<file path="config.mk">
export PLATFORM = asap7
export DESIGN_NAME = factorial_ctrl
export DESIGN_NICKNAME = d
export VERILOG_FILES = /design/src/rtl/factorial_ctrl_pkg.sv /design/src/rtl/factorial_ctrl_register.sv /design/src/rtl/factorial_ctrl.sv
export SDC_FILE = /design/constraint.sdc
export NUM_CORES = 1
export LEC_CHECK = 0
export BUFFER_PORTS_ARGS = -buffer_cell BUFx4_ASAP7_75t_R
export CAP_MARGIN = 5
export CORE_MARGIN = 1
export CORE_UTILIZATION = 40
export CORNER = BC
export DETAILED_ROUTE_END_ITERATION = 8
export PLACE_DENSITY = 0.65
export SYNTH_ARGS = -nofsm -noshare
export SYNTH_HDL_FRONTEND = slang
export SYNTH_HIERARCHICAL = 1
export SYNTH_MINIMUM_KEEP_SIZE = 0
export SYNTH_SLANG_ARGS = --single-unit
</file>
<file path="constraint.sdc">
# times in ps, capacitances in fF
create_clock -name clk -period 580 [get_ports clk]
set_input_delay 145 -clock clk [delete_from_list [all_inputs] [get_ports clk]]
set_output_delay 145 -clock clk [all_outputs]
set_load 2 [all_outputs]
</file>
<file path="src/rtl/factorial_ctrl_pkg.sv">
`default_nettype none
// ============================================================================
//  Module   : factorial_ctrl_pkg
//  Brief    : Shared state encoding for the iterative factorial controller.
//  Revision : 1.0  initial release
// ============================================================================
package factorial_ctrl_pkg;

    localparam int STATE_W = 2;

    typedef enum logic [STATE_W-1:0] {
        S_IDLE = 2'd0,
        S_RUN  = 2'd1,
        S_DONE = 2'd2
    } state_t;

endpackage : factorial_ctrl_pkg
`default_nettype wire

</file>
<file path="src/rtl/factorial_ctrl_register.sv">
`default_nettype none
// ============================================================================
//  Module   : register
//  Brief    : Plain load-enabled storage register; the controller decides
//             when it loads and what it loads (including the reset value).
//  Revision : 1.0  initial release
// ============================================================================
module register #(
    parameter int SIZE = 8
) (
    input  logic            clk,
    input  logic            load_reg,
    input  logic [SIZE-1:0] d,
    output logic [SIZE-1:0] q
);

    // Capture d on any edge where the controller asserts load_reg
    always_ff @(posedge clk) begin
        if (load_reg) begin
            q <= d;
        end
    end

endmodule : register
`default_nettype wire

</file>
<file path="src/rtl/factorial_ctrl.sv">
`default_nettype none
// ============================================================================
//  Module   : factorial_ctrl
//  Brief    : Iterative n! engine on a go/done handshake. One multiply per
//             cycle into a product register, a down-counting count register,
//             and a sticky overflow flag when the true result exceeds SIZE.
//  Revision : 1.0  initial release
// ============================================================================
module factorial_ctrl
    import factorial_ctrl_pkg::*;
#(
    parameter int IN_WIDTH = 4,
    parameter int SIZE     = 8
) (
    input  logic                clk,
    input  logic                rst,
    input  logic                go,
    input  logic [IN_WIDTH-1:0] n,
    output logic                busy,
    output logic                done,
    output logic                err,
    output logic [SIZE-1:0]     product
);

    localparam logic [SIZE-1:0]     c_prod_one = {{(SIZE-1){1'b0}}, 1'b1};
    localparam logic [IN_WIDTH-1:0] c_cnt_one  = {{(IN_WIDTH-1){1'b0}}, 1'b1};

    state_t                      r_state;
    state_t                      w_state_next;
    logic                        r_err;
    logic                        w_err_next;

    logic                        w_prod_load;
    logic [SIZE-1:0]             w_prod_d;
    logic [SIZE-1:0]             w_prod_q;
    logic                        w_cnt_load;
    logic [IN_WIDTH-1:0]         w_cnt_d;
    logic [IN_WIDTH-1:0]         w_cnt_q;

    logic [SIZE+IN_WIDTH-1:0]    w_full;
    logic                        w_ovf;
    logic                        w_cnt_le1;

    // Full-width product; any bit above SIZE means the true n! no longer fits
    assign w_full    = {{IN_WIDTH{1'b0}}, w_prod_q} * {{SIZE{1'b0}}, w_cnt_q};
    assign w_ovf     = |w_full[SIZE+IN_WIDTH-1:SIZE];
    assign w_cnt_le1 = (w_cnt_q <= c_cnt_one);

    register #(.SIZE(SIZE)) u_prod_reg (
        .clk      (clk),
        .load_reg (w_prod_load),
        .d        (w_prod_d),
        .q        (w_prod_q)
    );

    register #(.SIZE(IN_WIDTH)) u_cnt_reg (
        .clk      (clk),
        .load_reg (w_cnt_load),
        .d        (w_cnt_d),
        .q        (w_cnt_q)
    );

    // State and overflow flag registers
    always_ff @(posedge clk) begin
        if (rst) begin
            r_state <= S_IDLE;
            r_err   <= 1'b0;
        end else begin
            r_state <= w_state_next;
            r_err   <= w_err_next;
        end
    end

    // Next state plus the load/data muxes feeding both registers
    always_comb begin
        w_state_next = r_state;
        w_err_next   = r_err;
        w_prod_load  = 1'b0;
        w_prod_d     = '0;
        w_cnt_load   = 1'b0;
        w_cnt_d      = '0;

        if (rst) begin
            // Storage has no reset of its own: clear it by loading zero
            w_state_next = S_IDLE;
            w_err_next   = 1'b0;
            w_prod_load  = 1'b1;
            w_cnt_load   = 1'b1;
        end else begin
            case (r_state)
                S_IDLE: begin
                    if (go) begin
                        w_prod_load  = 1'b1;
                        w_prod_d     = c_prod_one;
                        w_cnt_load   = 1'b1;
                        w_cnt_d      = n;
                        w_err_next   = 1'b0;
                        w_state_next = S_RUN;
                    end
                end
                S_RUN: begin
                    if (w_cnt_le1) begin
                        w_state_next = S_DONE;
                    end else if (w_ovf) begin
                        // Keep the truncated value and stop immediately
                        w_prod_load  = 1'b1;
                        w_prod_d     = w_full[SIZE-1:0];
                        w_err_next   = 1'b1;
                        w_state_next = S_DONE;
                    end else begin
                        w_prod_load  = 1'b1;
                        w_prod_d     = w_full[SIZE-1:0];
                        w_cnt_load   = 1'b1;
                        w_cnt_d      = w_cnt_q - c_cnt_one;
                    end
                end
                S_DONE: begin
                    if (!go) begin
                        w_state_next = S_IDLE;
                    end
                end
                default: begin
                    w_state_next = S_IDLE;
                end
            endcase
        end
    end

    assign busy    = (r_state == S_RUN);
    assign done    = (r_state == S_DONE);
    assign err     = r_err;
    assign product = w_prod_q;

endmodule : factorial_ctrl
`default_nettype wire

</file>
==> results.json, run 1 <==
{
  "status": "finished clean",
  "maxCapViolations": 0,
  "tns_ps": 0,
  "worstSetupEndpoint": "u_cnt_reg/q[3]$_DFFE_PP_",
  "hold_viol_final": 0,
  "ir_drop_uv": 861,
  "end_kind": "flop",
  "yosysUniqueCellTypes": 34,
  "design_area_um2": 29.4,
  "synthesis.nets": 249,
  "dpl_cell_area_um2": 29.0,
  "vias": 1910,
  "cts_hold_repair.buffers": 0,
  "grt_max_degree": 17,
  "wire_per_inst_um": 1.57,
  "crit_start": "u_cnt_reg/q[1]$_DFFE_PP_",
  "dp_hpwl_um": 377,
  "comb_power_share_pct": 27.5,
  "whs_ps": 43.4,
  "initialDrtViolationCount": 32,
  "cts_buffer_depth": 2,
  "dr_wl_m3_um": 229,
  "rsz0062_at_grt": "false",
  "ff2ff_setup_slack_ps": 86,
  "grt_pass1_wl_um": 809,
  "portBuffers": 17,
  "via_per_inst": 6.30,
  "yosys_register_bits": 15,
  "drive_gt1_share_pct": 48.2,
  "initial_core_util_pct": 41.7,
  "cp-start-kind": "flop",
  "internal_power_mw": 0.0735,
  "die-height_um": 10.1,
  "route.m4.wl_um": 37,
  "maxSlewViolCount": 0,
  "p_leak_nw": 22.0,
  "drc": 0,
  "ys_warn_count": 34,
  "worst_pin_slew_ps": 131,
  "fin_crit_sh_pct": 85.2,
  "clk_pin_slew_ps": 23,
  "dieArea_um2": 103,
  "worstSkewPairLatency_ps": 33,
  "cts.sinks": 15,
  "power_mw": 0.107,
  "r2r_end": "u_cnt_reg/q[3]$_DFFE_PP_",
  "fin_nets": 263,
  "grt-ovfl-total": 0,
  "n_antenna_cell": 0,
  "grt_pass1_vias": 1837,
  "power.switching_mw": 0.0331,
  "slew_headroom_pct": 58.9,
  "dr.pass1.iters": 3,
  "power_frac_seq_pct": 41.1,
  "syn_area_um2": 26.4,
  "reg2reg_from": "u_cnt_reg/q[1]$_DFFE_PP_",
  "wl_m2_um": 200,
  "postCtsResizedCells": 0,
  "synth-seq-area-share_pct": 16.5,
  "cts_setup_buffers": 0,
  "syn_area_per_cell_um2": 0.114,
  "worstPathRequired_ps": 607,
  "die_w_um": 10.1,
  "core_area_um2": 63.4,
  "fmax_ghz": 2.02,
  "drt_wl_total_um": 476,
  "cts-root-buf": "BUFx2",
  "place.gp.congestion": 0.537,
  "core.rowCount": 29,
  "hold_class": "flop to flop",
  "crit_path_max_fanout": 14,
  "fin_crit_ps": 494,
  "timing.reg2reg.worst_path_depth": 16,
  "ant_nets": 0,
  "cts_tree": "done",
  "switching_share_pct": 31.0,
  "highest_layer": "M5",
  "cts_max_level": 1,
  "grt_use_total_pct": 6.13,
  "cp.arrival_ps": 521,
  "final_common_cell": "INVx1",
  "numCtsBuffers": 3,
  "syn_inst": 232,
  "clkPwrFrac_pct": 31.4,
  "io_pins": 18,
  "setup_viol": 0,
  "worstSetupPathType": "flop to flop",
  "layout_common_cells": "37 x INVx1, 36 x AND2x2, 17 x BUFx4",
  "powerDensity_nw_per_um2": 3620,
  "fin_skew_ps": 1.84,
  "area_growth_pct": 11.2
}
==> state kept, by name (all words and copies together) (netlist names) <==
signal,count
u_prod_reg/q,8
u_cnt_reg/q,4
r_state,2
err,1
==> metrics by stage <==
step | setup slack [ps] | util (%) | cells
2_1_floorplan | 111 | - | 232
3_3_place_gp | 89.8 | 45.7 | 299
3_5_place_dp | 85.1 | 45.7 | 299
4_1_cts | 87.8 | 46.4 | 303
5_1_grt | 65.7 | 46.4 | 303
6_report | 85.7 | 46.4 | 303
==> cells in the mapped netlist <==
master	number	area share [%]
XOR2x2	5	3.0
FAx1	10	7.7
OA222x2	1	0.66
MAJx2	7	3.5
AO21x2	7	2.7
AND2x4	1	0.55
BUFx12f	1	0.99
OR3x2	2	0.77
AO211x2	2	1.8
OAI21x1	2	0.88
AO221x1	2	1.1
AO21x1	10	3.3
BUFx2	5	1.4
OA21x2	7	2.7
NAND2x1	14	4.6
OA211x2	4	1.8
NOR2x1	15	5.0
OR4x2	1	0.44
AOI211x1	1	0.66
AO33x2	1	0.55
OR2x2	3	0.99
AO22x2	1	0.55
OA22x2	2	1.1
AO32x1	5	2.2
AOI21x1	1	0.44
AND4x1	1	0.39
BUFx6f	2	1.1
INVx1	37	6.1
AND3x1	6	2.0
XNOR2x2	15	9.1
AND2x2	36	12
DFFHQNx1	15	17
OR3x1	8	2.6
AND4x2	2	0.88
==> area by class of cell <==
class | count | area [um2]
clock buffer | 4 | 0.452
fill | 329 | 34.0
inverter | 37 | 1.62
multi-input combinational | 172 | 19.5
sequential | 15 | 4.37
tap | 58 | 1.69
timing repair buffer | 17 | 1.74
==> critical path: stages, from the launching register on <==
cell and delay (ps):
DFFHQNx1 43, INVx1 36, AND2x2 32, XNOR2x2 22, XNOR2x2 26, FAx1 84, FAx1 45, INVx1 14
MAJx2 25, AO21x1 20, AO221x1 21, OA222x2 24, AND4x2 17, AND2x4 16, OR3x2 35, NOR2x1 10
AO21x2 13
==> logic make-up (layout without fill, tap and decap cells) <==
logic type,count (synthesis),after routing,synth area share [%]
xor+xnor,20,20,12.1
compound gates,46,46,20.4
buf+inv,45,58,9.59
flops,15,15,16.5
simple gates,89,89,30.2
fa+ha+maj,17,17,11.2
==> worst min path at each step <==
stage	from	end	depth (start not counted)
after floorplan	err$_SDFFE_PP0P_	err$_SDFFE_PP0P_	2
after global placement	err$_SDFFE_PP0P_	err$_SDFFE_PP0P_	2
after detailed placement	err$_SDFFE_PP0P_	err$_SDFFE_PP0P_	2
after CTS	err$_SDFFE_PP0P_	err$_SDFFE_PP0P_	2
after global routing	err$_SDFFE_PP0P_	err$_SDFFE_PP0P_	2
final	err$_SDFFE_PP0P_	err$_SDFFE_PP0P_	2
==> per-layer routing <==
| metal | vias to the layer above | GRT usage (%) |
|---|---|---|
| M1 | 763 | - |
| M2 | 1040 | 14.3 |
| M3 | 98 | 12.4 |
| M4 | 9 | 1.87 |
| M5 | 0 | 0.972 |
| M6 | 0 | 0 |
| M7 | - | 0 |
==> power by group through the flow <==
stage               Clock, mW  Sequential (mW)  Combinational, mW
finish                 0.0335           0.0438             0.0293
detailed placement          0           0.0454             0.0293
global placement            0           0.0454             0.0292
CTS                    0.0339           0.0438             0.0293
global route           0.0347           0.0441             0.0307
floorplan                   0           0.0453             0.0278
(Power assumes the default switching activity.)
==> run 2: changes to the inputs <==
--- a/config.mk
+++ b/config.mk
@@ -7,11 +7,12 @@
 export LEC_CHECK = 0
 export BUFFER_PORTS_ARGS = -buffer_cell BUFx4_ASAP7_75t_R
 export CAP_MARGIN = 5
+export CORE_ASPECT_RATIO = 1.1
 export CORE_MARGIN = 1
 export CORE_UTILIZATION = 40
 export CORNER = BC
 export DETAILED_ROUTE_END_ITERATION = 8
-export PLACE_DENSITY = 0.65
+export PLACE_DENSITY_LB_ADDON = 0.2
 export SYNTH_ARGS = -nofsm -noshare
 export SYNTH_HDL_FRONTEND = slang
 export SYNTH_HIERARCHICAL = 1
==> run 2 against run 1 <==
Effect of this change: routed wire length decreased by 0.42%; largest cell class unchanged; maximum frequency grew 0.88%; clock-buffer cell count stayed put; die area is essentially flat; combinational power is essentially flat; flip-flop and latch count unchanged; sequential power is essentially flat; non-clock buffer count stayed put; global-route usage decreased by 0.38 points.
==> results.json, run 2 (same netlist as run 1, synthesis figures left out) <==
{
  "cp-start-kind": "flop",
  "fin_crit_ps": 490,
  "setup_slack_ps": 90.0,
  "cts_tree": "done",
  "whs_ps": 43.9,
  "die-height_um": 10.5,
  "initial_core_util_pct": 40.9,
  "status": "finished clean",
  "via_per_inst": 6.10,
  "largest-register": "u_prod_reg/q",
  "worstSkewPairLatency_ps": 33,
  "numCtsBuffers": 3,
  "worstPathRequired_ps": 606,
  "worst_pin_slew_ps": 128,
  "fin_nets": 263,
  "initialDrtViolationCount": 24,
  "comb_power_share_pct": 30.5,
  "area_growth_pct": 11.0,
  "drt_wl_total_um": 474,
  "grt_pass1_vias": 1777,
  "fin_crit_sh_pct": 84.5,
  "grt-ovfl-total": 0,
  "clk_pin_slew_ps": 22,
  "dr.pass1.iters": 3,
  "drc": 0,
  "place.gp.congestion": 0.522,
  "maxCapViolations": 0,
  "timing.reg2reg.worst_path_depth": 16,
  "dp_slack_ps": 88.0,
  "whs_endpoint": "err$_SDFFE_PP0P_",
  "rsz0062_at_grt": "false",
  "cts_setup_buffers": 0,
  "ir_drop_uv": 1250,
  "cts_hold_repair.buffers": 0,
  "maxSlewViolCount": 0,
  "r2r_end": "u_cnt_reg/q[0]$_DFFE_PP_",
  "power.switching_mw": 0.0319,
  "worstSetupPathType": "flop to flop",
  "vias": 1873,
  "dieArea_um2": 103,
  "fin_skew_ps": 2.65,
  "hold_depth": 2,
  "powerDensity_nw_per_um2": 3270,
  "cts_max_level": 1,
  "switching_share_pct": 33.2,
  "placed_cells": 303,
  "cts_buffer_depth": 2,
  "io_pins": 18,
  "tns_ps": 0,
  "dp_hpwl_um": 380,
  "cp.arrival_ps": 516,
  "holdCritStartpoint": "err$_SDFFE_PP0P_",
  "core.rowCount": 31,
  "end_kind": "flop",
  "reg_top3": "u_prod_reg/q: 8 flops, u_cnt_reg/q: 4 flops, r_state: 2 flops",
  "wire_per_inst_um": 1.54,
  "core_area_um2": 64.6,
  "cts.sinks": 15,
  "die_w_um": 9.75,
  "grt_max_degree": 17,
  "slew_headroom_pct": 60.1,
  "n_antenna_cell": 0,
  "final_core_util_pct": 45.4,
  "p_leak_nw": 21.8,
  "clkPwrFrac_pct": 23.9,
  "grt_use_total_pct": 5.75,
  "fmax_ghz": 2.04,
  "setup_viol": 0,
  "internal_power_mw": 0.0641,
  "layout_common_cells": "37 x INVx1, 36 x AND2x2, 17 x BUFx4",
  "grt_pass1_wl_um": 790,
  "postCtsResizedCells": 0,
  "crit_path_max_fanout": 13,
  "cts-root-buf": "BUFx2",
  "power_frac_seq_pct": 45.6,
  "reg2reg_from": "u_cnt_reg/q[3]$_DFFE_PP_",
  "largest_reg_flops": 8,
  "ff2ff_setup_slack_ps": 90,
  "hold_viol_final": 0,
  "ant_nets": 0,
  "stdcell_count": 307,
  "hold_class": "flop to flop",
  "portBuffers": 17,
  "final_common_cell": "INVx1",
  "drive_gt1_share_pct": 48.2
}
## run 2: power by group through the flow
stage	logic, mW	clock network [mW]	registers [mW]
after floorplan	0.0278	0	0.0453
after global placement	0.0293	0	0.0454
after detailed placement	0.0293	0	0.0454
after CTS	0.0294	0.0234	0.0438
after global routing	0.0307	0.0245	0.0439
final	0.0293	0.0230	0.0438
## run 2: routing by layer
layer	global-route usage [%]	routed length, um	vias to the layer above
M1	-	-	763
M2	12.6	196	1030
M3	12.4	243	70
M4	1.64	24	10
M5	0.871	10	0
M6	0	0	0
M7	0	0	-
## run 2: through the flow
| stage | cell area, um2 | power (mW) |
|---|---|---|
| 4_1_cts | 29.4 | 0.0966 |
| 3_3_place_gp | 29.1 | 0.0747 |
| 5_1_grt | 29.4 | 0.0990 |
| 6_report | 29.4 | 0.0961 |
| 3_5_place_dp | 29.1 | 0.0747 |
| 2_1_floorplan | 26.4 | 0.0731 |
## run 2: area by class of cell
cell class / instances / area [um2]
Sequential cell: 15 / 4.37
Clock buffer: 4 / 0.292
Inverter: 37 / 1.62
Tap cell: 62 / 1.81
Timing Repair Buffer: 17 / 1.74
Fill cell: 339 / 35.3
Multi-Input combinational cell: 172 / 19.5
## run 2: worst max-delay path, cell delays in order (launching register included)
cell and delay [ps]:
DFFHQNx1 42, INVx1 36, AND2x2 27, XNOR2x2 22
XNOR2x2 26, FAx1 83, FAx1 45, INVx1 14
MAJx2 25, AO21x1 20, AO221x1 22, OA222x2 24
AND4x2 17, AND2x4 16, OR3x2 35, NOR2x1 11
AO21x2 13
## run 2: worst max path at each step
| stage | startpoint | to | cells after the start |
|---|---|---|---|
| floorplan | u_cnt_reg/q[1]$_DFFE_PP_ | u_cnt_reg/q[2]$_DFFE_PP_ | 18 |
| global placement | u_cnt_reg/q[1]$_DFFE_PP_ | u_cnt_reg/q[3]$_DFFE_PP_ | 16 |
| detailed placement | u_cnt_reg/q[1]$_DFFE_PP_ | u_cnt_reg/q[0]$_DFFE_PP_ | 16 |
| CTS | u_cnt_reg/q[1]$_DFFE_PP_ | u_cnt_reg/q[3]$_DFFE_PP_ | 16 |
| global route | u_cnt_reg/q[3]$_DFFE_PP_ | u_cnt_reg/q[0]$_DFFE_PP_ | 16 |
| finish | u_cnt_reg/q[3]$_DFFE_PP_ | u_cnt_reg/q[0]$_DFFE_PP_ | 16 |
==> run 3: changes to the inputs <==
==> constraint.sdc (replaced) <==
# times in ps, capacitances in fF
create_clock -name clk -period 390 [get_ports clk]
set_input_delay 97.5 -clock clk [delete_from_list [all_inputs] [get_ports clk]]
set_output_delay 97.5 -clock clk [all_outputs]
set_load 2 [all_outputs]
==> run 3 against run 2 <==
Effect of this change: setup slack worse by 86 ps; sequential power grew 49%; register-to-register slack lost 86 ps; cell count grew 19%; critical path type unchanged.
==> results.json, run 3 (same netlist as run 1, synthesis figures left out) <==
{
  "status": "finished clean",
  "area_growth_pct": 30.9,
  "wire_per_inst_um": 1.45,
  "fillers": 350,
  "place.gp.congestion": 0.592,
  "layout_common_cells": "58 x BUFx3, 34 x AND2x2, 33 x INVx1",
  "cts_hold_repair.buffers": 0,
  "placed_cells": 347,
  "design_area_um2": 34.6,
  "clk_pin_slew_ps": 21,
  "dp_slack_ps": -19.4,
  "fmax_ghz": 2.59,
  "fin_crit_sh_pct": 99.1,
  "final_common_cell": "BUFx3",
  "via_per_inst": 5.81,
  "initialDrtViolationCount": 54,
  "whs_endpoint": "err$_SDFFE_PP0P_",
  "drc": 0,
  "stdcell_count": 365,
  "largest_reg_flops": 8,
  "cp.arrival_ps": 412,
  "setup_slack_ps": 3.48,
  "timing.reg2reg.worst_path_depth": 17,
  "maxSlewViolCount": 0,
  "ir_drop_uv": 1570,
  "initial_core_util_pct": 40.9,
  "drt_wl_total_um": 530,
  "cts_buffer_depth": 2,
  "end_kind": "flop",
  "core.rowCount": 31,
  "ff2ff_setup_slack_ps": 3,
  "grt_use_total_pct": 6.68,
  "multi_input_area_um2": 19.7,
  "cts.sinks": 15,
  "dieArea_um2": 103,
  "drive_gt1_share_pct": 59.4,
  "numCtsBuffers": 3,
  "max_stage_delay_ps": 44,
  "portBuffers": 17,
  "reg2reg_from": "u_cnt_reg/q[3]$_DFFE_PP_",
  "dr.pass1.iters": 3,
  "die-height_um": 10.5,
  "grt_pass1_vias": 1992,
  "io_pins": 18,
  "worstSetupPathType": "flop to flop",
  "cpMaxStageDelayCell": "DFFHQNx1",
  "hold_class": "flop to flop",
  "core_area_um2": 64.6,
  "slew_headroom_pct": 65.5,
  "grt_max_degree": 17,
  "grt_pass1_wl_um": 905,
  "cp-start-kind": "flop",
  "worstPathCellList": "INVx2 > AND2x4 > XNOR2x2 > XNOR2x2 > FAx1 > BUFx3 > FAx1 > INVx1 > MAJx2 > AO21x1 > AO221x1 > OA222x2 > AND4x2 > AND2x4 > OR3x2 > NOR2x1 > AO21x2",
  "holdCritStartpoint": "err$_SDFFE_PP0P_",
  "powerDensity_nw_per_um2": 4540,
  "worstPathRequired_ps": 415,
  "r2r_end": "u_cnt_reg/q[0]$_DFFE_PP_",
  "vias": 2121,
  "n_antenna_cell": 0,
  "rsz0062_at_grt": "true",
  "fin_nets": 321,
  "dpl_cell_area_um2": 33.1,
  "die_w_um": 9.75,
  "ant_nets": 0,
  "timing.critical_path.buf_inv": 3,
  "hold_depth": 2,
  "fin_crit_ps": 387,
  "cts_max_level": 1,
  "hold_viol_final": 0,
  "cts-root-buf": "BUFx2",
  "crit_path_max_fanout": 8,
  "setup_viol": 0,
  "cpLargestDelayFamily": "simple AND/OR/NAND/NOR gates",
  "reg_top3": "u_prod_reg/q: 8 flops, u_cnt_reg/q: 4 flops, r_state: 2 flops",
  "fin_skew_ps": 2.20,
  "largest-register": "u_prod_reg/q",
  "p_leak_nw": 28.8,
  "dp_hpwl_um": 435,
  "cts_tree": "done",
  "worstSkewPairLatency_ps": 32,
  "maxCapViolations": 0,
  "worst_pin_slew_ps": 110,
  "grt-ovfl-total": 0,
  "register_area_um2": 4.37
}
## run 3: changes by cell type in the layout (fill, tap and decap cells not counted)
cell    change
INVx1       -4
BUFx3      +58
AND2x2      -2
INVx2       +4
AND2x4      +2
## run 3: worst max-delay path by stage
stage                     slack [ps]                       end  depth (start not counted)                 startpoint
after floorplan                  -53  u_cnt_reg/q[1]$_DFFE_PP_                         18   u_cnt_reg/q[1]$_DFFE_PP_
after global routing              -8  u_cnt_reg/q[0]$_DFFE_PP_                         17   u_cnt_reg/q[3]$_DFFE_PP_
final                              3  u_cnt_reg/q[0]$_DFFE_PP_                         17   u_cnt_reg/q[3]$_DFFE_PP_
after detailed placement         -19  u_cnt_reg/q[0]$_DFFE_PP_                         16   u_cnt_reg/q[1]$_DFFE_PP_
after CTS                       0.06  u_cnt_reg/q[0]$_DFFE_PP_                         17   u_cnt_reg/q[3]$_DFFE_PP_
after global placement           -16  u_cnt_reg/q[1]$_DFFE_PP_                         16  u_prod_reg/q[2]$_DFFE_PP_
## run 3: layer usage
metal / vias up / track usage, % / routed length [um]
M1: 879 / - / -
M2: 1166 / 15.2 / 228
M3: 65 / 14.1 / 263
M4: 11 / 1.95 / 31
M5: 0 / 0.747 / 7
M6: 0 / 0 / 0
M7: - / 0 / 0
## run 3: what timing repair did
action	CTS	global route
pin swaps	7	3
cloned	0	0
setup buffers	7	7
setup endpoints to repair	4	4
gates resized for setup	2	0
## run 3: area by class of cell
cell class | instances | area share, %
clock buffer | 4 | 0.842
multi-input combinational | 172 | 56.8
tap | 62 | 5.22
inverter | 37 | 4.84
timing repair buffer | 75 | 19.7
sequential | 15 | 12.6
## run 3: worst reg2reg max path: cells and delay by family (launching register included)
kind,cells,stage delay (ps)
compound gates,4,78
xor+xnor,2,47
fa+ha+maj,3,75
buf+inv,3,43
flops,1,44
simple gates,5,93
## run 3: where the power goes
| group | total [mW] | switching (mW) | internal (mW) |
|---|---|---|---|
| clock network | 0.0333 | 0.0196 | 0.0137 |
| registers | 0.0654 | 0.00268 | 0.0627 |
| logic | 0.0583 | 0.0279 | 0.0305 |
| total | 0.157 | 0.0501 | 0.107 |
## run 3: metrics by stage
step           TNS, ps  power, mW  util [%]  hold slack, ps
3_5_place_dp     -76.5      0.122      51.2            44.0
5_1_grt          -30.6      0.162      53.6            46.3
4_1_cts              0      0.156      52.6            44.6
3_3_place_gp     -61.2      0.123      51.2            43.4
6_report             0      0.157      53.6            44.1
2_1_floorplan     -234      0.111         -            41.7
